===== src/rtl/fully_connect_backward.sv =====
// Backward pass of a fully-connected layer using one sequential MAC engine.
//   dX = dY * W^T   (batch x feature)
//   dW = X^T * dY   (feature x out)
//   dB = column-sum of dY (out)
// Ports:
//   clk, rst      clock, synchronous active-high reset
//   start         request, accepted only while idle
//   grad_out      dY, element [b][o] at (b*O+o)*32 +: 32
//   data          X,  element [b][f] at (b*F+f)*32 +: 32
//   weight        W,  element [f][o] at (f*O+o)*32 +: 32
//   busy          high whenever the engine is not idle
//   grad_data     dX, packed like data
//   grad_weight   dW, packed like weight
//   grad_bias     dB, element [o] at o*32 +: 32
//   result_valid  one-cycle pulse when all gradient outputs update
// Arithmetic is 32-bit two's complement; products are truncated and sums wrap.
module fully_connect_backward #(
  parameter int unsigned batch_size   = 1,
  parameter int unsigned feature_size = 3,
  parameter int unsigned bias_size    = 2
) (
  input  logic                                 clk,
  input  logic                                 rst,
  input  logic                                 start,
  input  logic [batch_size*bias_size*32-1:0]    grad_out,
  input  logic [batch_size*feature_size*32-1:0] data,
  input  logic [feature_size*bias_size*32-1:0]  weight,
  output logic                                 busy,
  output logic [batch_size*feature_size*32-1:0] grad_data,
  output logic [feature_size*bias_size*32-1:0]  grad_weight,
  output logic [bias_size*32-1:0]               grad_bias,
  output logic                                 result_valid
);

  localparam int unsigned B = batch_size;
  localparam int unsigned F = feature_size;
  localparam int unsigned O = bias_size;

  // A dimension of 1 still gets a 1-bit counter that wraps immediately.
  localparam int unsigned BW = (B > 1) ? $clog2(B) : 1;
  localparam int unsigned FW = (F > 1) ? $clog2(F) : 1;
  localparam int unsigned OW = (O > 1) ? $clog2(O) : 1;

  localparam logic [BW-1:0] BMax = BW'(B - 1);
  localparam logic [FW-1:0] FMax = FW'(F - 1);
  localparam logic [OW-1:0] OMax = OW'(O - 1);

  typedef enum logic [2:0] {StIdle, StDx, StDw, StDb, StDone} state_e;

  state_e                state_q;
  logic [B*O*32-1:0]     dy_q;
  logic [B*F*32-1:0]     x_q;
  logic [F*O*32-1:0]     w_q;
  logic [B*F*32-1:0]     dx_sh_q;
  logic [F*O*32-1:0]     dw_sh_q;
  logic [O*32-1:0]       db_sh_q;
  logic [31:0]           acc_q;
  logic [BW-1:0]         cnt_b_q;
  logic [FW-1:0]         cnt_f_q;
  logic [OW-1:0]         cnt_o_q;
  logic [B*F*32-1:0]     grad_data_q;
  logic [F*O*32-1:0]     grad_weight_q;
  logic [O*32-1:0]       grad_bias_q;
  logic                  result_valid_q;

  logic [31:0] dy_e, x_e, w_e;
  logic [31:0] mul_a, mul_b, prod, sum;

  // Operand selection for the single MAC; DB multiplies dY by one.
  always_comb begin
    dy_e  = dy_q[32*(int'(cnt_b_q)*O + int'(cnt_o_q)) +: 32];
    x_e   = x_q[32*(int'(cnt_b_q)*F + int'(cnt_f_q)) +: 32];
    w_e   = w_q[32*(int'(cnt_f_q)*O + int'(cnt_o_q)) +: 32];
    mul_a = 32'd0;
    mul_b = 32'd0;
    unique case (state_q)
      StDx: begin
        mul_a = dy_e;
        mul_b = w_e;
      end
      StDw: begin
        mul_a = x_e;
        mul_b = dy_e;
      end
      StDb: begin
        mul_a = dy_e;
        mul_b = 32'd1;
      end
      default: begin
        mul_a = 32'd0;
        mul_b = 32'd0;
      end
    endcase
    prod = mul_a * mul_b;
    sum  = acc_q + prod;
  end

  always_ff @(posedge clk) begin
    if (rst) begin
      state_q        <= StIdle;
      dy_q           <= '0;
      x_q            <= '0;
      w_q            <= '0;
      dx_sh_q        <= '0;
      dw_sh_q        <= '0;
      db_sh_q        <= '0;
      acc_q          <= '0;
      cnt_b_q        <= '0;
      cnt_f_q        <= '0;
      cnt_o_q        <= '0;
      grad_data_q    <= '0;
      grad_weight_q  <= '0;
      grad_bias_q    <= '0;
      result_valid_q <= 1'b0;
    end else begin
      result_valid_q <= 1'b0;
      unique case (state_q)
        StIdle: begin
          if (start) begin
            dy_q    <= grad_out;
            x_q     <= data;
            w_q     <= weight;
            acc_q   <= '0;
            cnt_b_q <= '0;
            cnt_f_q <= '0;
            cnt_o_q <= '0;
            state_q <= StDx;
          end
        end

        // Loop order b, f, o (o innermost).
        StDx: begin
          if (cnt_o_q == OMax) begin
            dx_sh_q[32*(int'(cnt_b_q)*F + int'(cnt_f_q)) +: 32] <= sum;
            acc_q   <= '0;
            cnt_o_q <= '0;
            if (cnt_f_q == FMax) begin
              cnt_f_q <= '0;
              if (cnt_b_q == BMax) begin
                cnt_b_q <= '0;
                state_q <= StDw;
              end else begin
                cnt_b_q <= cnt_b_q + 1'b1;
              end
            end else begin
              cnt_f_q <= cnt_f_q + 1'b1;
            end
          end else begin
            acc_q   <= sum;
            cnt_o_q <= cnt_o_q + 1'b1;
          end
        end

        // Loop order f, o, b (b innermost).
        StDw: begin
          if (cnt_b_q == BMax) begin
            dw_sh_q[32*(int'(cnt_f_q)*O + int'(cnt_o_q)) +: 32] <= sum;
            acc_q   <= '0;
            cnt_b_q <= '0;
            if (cnt_o_q == OMax) begin
              cnt_o_q <= '0;
              if (cnt_f_q == FMax) begin
                cnt_f_q <= '0;
                state_q <= StDb;
              end else begin
                cnt_f_q <= cnt_f_q + 1'b1;
              end
            end else begin
              cnt_o_q <= cnt_o_q + 1'b1;
            end
          end else begin
            acc_q   <= sum;
            cnt_b_q <= cnt_b_q + 1'b1;
          end
        end

        // Loop order o, b (b innermost).
        StDb: begin
          if (cnt_b_q == BMax) begin
            db_sh_q[32*int'(cnt_o_q) +: 32] <= sum;
            acc_q   <= '0;
            cnt_b_q <= '0;
            if (cnt_o_q == OMax) begin
              cnt_o_q <= '0;
              state_q <= StDone;
            end else begin
              cnt_o_q <= cnt_o_q + 1'b1;
            end
          end else begin
            acc_q   <= sum;
            cnt_b_q <= cnt_b_q + 1'b1;
          end
        end

        // Publish shadows in one step so outputs never show partial results.
        StDone: begin
          grad_data_q    <= dx_sh_q;
          grad_weight_q  <= dw_sh_q;
          grad_bias_q    <= db_sh_q;
          result_valid_q <= 1'b1;
          state_q        <= StIdle;
        end

        default: state_q <= StIdle;
      endcase
    end
  end

  assign busy         = (state_q != StIdle);
  assign grad_data    = grad_data_q;
  assign grad_weight  = grad_weight_q;
  assign grad_bias    = grad_bias_q;
  assign result_valid = result_valid_q;

endmodule

===== config.mk =====
export PLATFORM = ihp-sg13g2
export DESIGN_NAME = fully_connect_backward
export DESIGN_NICKNAME = d
export VERILOG_FILES = /design/src/rtl/fully_connect_backward.sv
export SDC_FILE = /design/constraint.sdc
export NUM_CORES = 2
export LEC_CHECK = 0
export ABC_AREA = 0
export BUFFER_PORTS_ARGS = -buffer_cell sg13g2_buf_2
export CAP_MARGIN = 20
export CORE_MARGIN = 18
export CORE_UTILIZATION = 45
export DETAILED_ROUTE_END_ITERATION = 10
export PLACE_DENSITY = 0.7
export SYNTH_ARGS = -nofsm -noshare
export SYNTH_HDL_FRONTEND = slang
export SYNTH_SLANG_ARGS = --single-unit

===== constraint.sdc =====
create_clock -name clk -period 4.87 [get_ports clk]
set_clock_uncertainty 0.15 [all_clocks]
set_input_delay 0.487 -clock clk [delete_from_list [all_inputs] [get_ports clk]]
set_output_delay 0.487 -clock clk [all_outputs]
set_load 0.03 [all_outputs]

==> results.txt <==
crit path DAT = 5.83 ns
TritonCTS Buffers = 186
failing checks = max-fanout violations, negative setup slack
Overflow after GRT = 0
Mapped Cells = 10,100
Post-Syn Area = 139,000 um2
Tap Cells = 0
Req. time, crit path = 5.01 ns
Buffers on Ports = 708
number of global-route vias before repair = 80,100
Peak Freq = 0.176 GHz
gp weighted congestion = 0.627
Pre-Repair DR Iteration Count = 5
initial core utilization = 45.4%
Max Slew Vio Count = 0
Final Power = 23.4 mW
Setup crit end kind = flop
Final period util = 117%
Worst Setup SP = cnt_f_q[0]
Hold Fails Final Rpt = 0
Slew HR = 54.0%
fill cell count = 16,000
Post-Route Utilization = 60.9%
drc violations = 0
HP Class = flop to flop
Detail Placement HPWL = 343,000 um
Netlist cell types = 39
syn_area_per_cell = 13.8 um2
worst r2r dst = dw_sh_q[126]
R2R setup slack = -0.81 ns
final non-filler cell total = 14,600
Die Area = 351,000 um2
static leakage = 8710 nW
Die Width = 592 um
PwrDens = 125 nW/um2
commonest non-fill, non-tap cells in the layout = buf_1, nand2_1, a21oi_1
Num Clock Sinks = 1,095
startpoint types = flop
Max FO, Critical Path = 8
fraction of layout cells with a size suffix above 1 = 12.3%
max-fanout violation count = 1
drt wl/cell = 29.8 um
CP endpoint = dw_sh_q[126]
largest stage delay on the critical path = 0.23 ns
final worst slack = -0.814 ns
Metal2 WL = 203,000 um
IO Pins = 709
DR iter-0 viols = 7,178
die extent in y = 592 um
largest net degree at the start of global routing = 17
Final min period = 5.68 ns
worst-skew pair later-pin latency = 0.44 ns
R2R cell count = 42
Max IR drop VDD = 11.4 mV
Nets = 15,000
CTS H-tree depth = 5
first-pass GRT wire length = 597,000 um
Yosys reg bits = 1,095
Syn. warnings = 1
Reg-to-Reg Start = cnt_f_q[0]
hold path depth = 2
setup total negative slack = -78.38 ns
clock tree buffer depth = 4
P&R area growth vs syn = 34.1%
CTS tree = done
Global Route Usage Sum = 14.4%
RSZ-0062 raised after global routing = yes
Setup CP Type = flop to flop
DR WL Metal4 = 44,600 um
critical path's slowest cell = xnor2_1
placed instance count = 13,800
antenna violations before repair = 1
# rows = 146
Metal3 Routed Length = 186,000 um
status = finished, violations left
vias per inst = 5.96
most common cell after layout, fill and taps aside = buf_1
DRT antenna net count = 0
MaxCap Viol Count = 0
Final setup viols = 164
slew at the pin closest to its max-slew limit = 1.15 ns
Placement Setup Slack = -0.996 ns
DRT Wirelength = 435,000 um
Worst-path clk slew = 0.02 ns
cell mode on critical path = buf_1
core area = 307,000 um2
clk root buf = buf_16
post-synthesis sequential area ratio = 38.5%
total number of vias = 87,000
[where the power goes]
part	switching (mW)	total (mW)	internal (mW)
sequential	0.0744	12.5	12.4
clock	2.85	8.69	5.83
combinational	1.25	2.22	0.973
total	4.17	23.4	19.2
[synthesized netlist by cell type]
master | n | area (um2)
a21o_1 | 169 | 2150
a21oi_1 | 1268 | 11500
a21oi_2 | 13 | 189
a221oi_1 | 100 | 1450
a22oi_1 | 172 | 1870
and2_1 | 134 | 1220
and3_1 | 51 | 648
and4_1 | 33 | 479
buf_1 | 771 | 5600
buf_16 | 8 | 363
buf_2 | 236 | 2140
buf_4 | 106 | 1540
buf_8 | 79 | 1860
dfrbpq_1 | 1095 | 53600
inv_1 | 114 | 621
inv_2 | 2 | 14.5
mux2_1 | 134 | 2430
mux4_1 | 32 | 1220
nand2_1 | 2258 | 16400
nand2_2 | 6 | 65.3
nand2b_1 | 89 | 807
nand3_1 | 218 | 1980
nand3b_1 | 26 | 330
nand4_1 | 113 | 1230
nor2_1 | 968 | 7030
nor2_2 | 6 | 65.3
nor2b_1 | 126 | 1140
nor2b_2 | 10 | 127
nor3_1 | 178 | 1610
nor3_2 | 3 | 49.0
nor4_1 | 42 | 457
nor4_2 | 2 | 43.5
o21ai_1 | 525 | 4760
or2_1 | 74 | 671
or3_1 | 48 | 610
or4_1 | 11 | 160
tiehi | 1 | 7.26
xnor2_1 | 677 | 9830
xor2_1 | 210 | 3050
[repair_timing]
| item | in CTS | in global routing |
|---|---|---|
| gates resized for setup | 217 | 106 |
| hold buffers | 65 | 286 |
| setup endpoints to repair | 169 | 213 |
| setup buffers | 161 | 85 |
| pin swaps | 176 | 176 |
| endpoints found under the hold margin | 65 | 286 |
[worst min-delay path by stage]
stage            startpoint          endpoint  slack [ns]
6_report       dw_sh_q[149]  grad_weight[149]        0.12
2_1_floorplan   db_sh_q[19]     grad_bias[19]        0.12
5_1_grt           weight[0]            w_q[0]       0.006
3_3_place_gp    dw_sh_q[99]   grad_weight[99]        0.13
3_5_place_dp   dw_sh_q[132]  grad_weight[132]        0.13
4_1_cts          weight[17]           w_q[17]       0.002
[worst max-delay path: cells and delay by family, from the launching register on]
family	cells	cell delay, ns
buf+inv	15	1.53
mux	1	0.22
compound gates	12	1.43
simple gates	7	0.93
flops	1	0.20
xor+xnor	7	1.10
[layer usage]
layer   up-vias  track usage [%]  share of wire, %
Metal1    42200                -                 -
Metal2    39800             34.1                47
Metal3     4965             23.2                43
Metal4      147             1.47                10
Metal5        -           0.0906              0.35
[flip-flops by register name (all words and copies together) (netlist names), 96 cells and up]
register and cells:
x_q 96, w_q 192, dw_sh_q 192, grad_data 96, dx_sh_q 96, grad_weight 192
[cell type report]
cell class                 instances  area [um2]  area share (%)
inverter                         116         635           0.340
clock inverter                     1        5.44         0.00291
clock buffer                     195        8850            4.73
tie                             1095        7950            4.25
sequential                      1095       53600            28.7
multi-input combinational       7696       74300            39.7
timing repair buffer            4405       41500            22.2
antenna                            1        5.44         0.00291
[cells by family (layout without fill, tap and decap cells)]
| group | count (synthesis) | after routing | synth area share (%) |
|---|---|---|---|
| AND/OR/NAND/NOR | 4396 | 4396 | 25.2 |
| XOR/XNOR | 887 | 887 | 9.24 |
| multiplexers | 166 | 166 | 2.62 |
| AO/OA/AOI/OAI | 2247 | 2247 | 15.7 |
| other | 1 | 1096 | 0.00521 |
| buffers and inverters | 1316 | 4717 | 8.71 |
| flip-flops | 1095 | 1095 | 38.5 |
[stage by stage]
| step | instance area (um2) | hold WS, ns |
|---|---|---|
| final | 187000 | 0.123 |
| after global routing | 187000 | 0.00581 |
| after CTS | 181000 | 0.00173 |
| after detailed placement | 169000 | 0.135 |
| after global placement | 169000 | 0.134 |
| after floorplan | 147000 | 0.123 |
(Power assumes the default switching activity.)
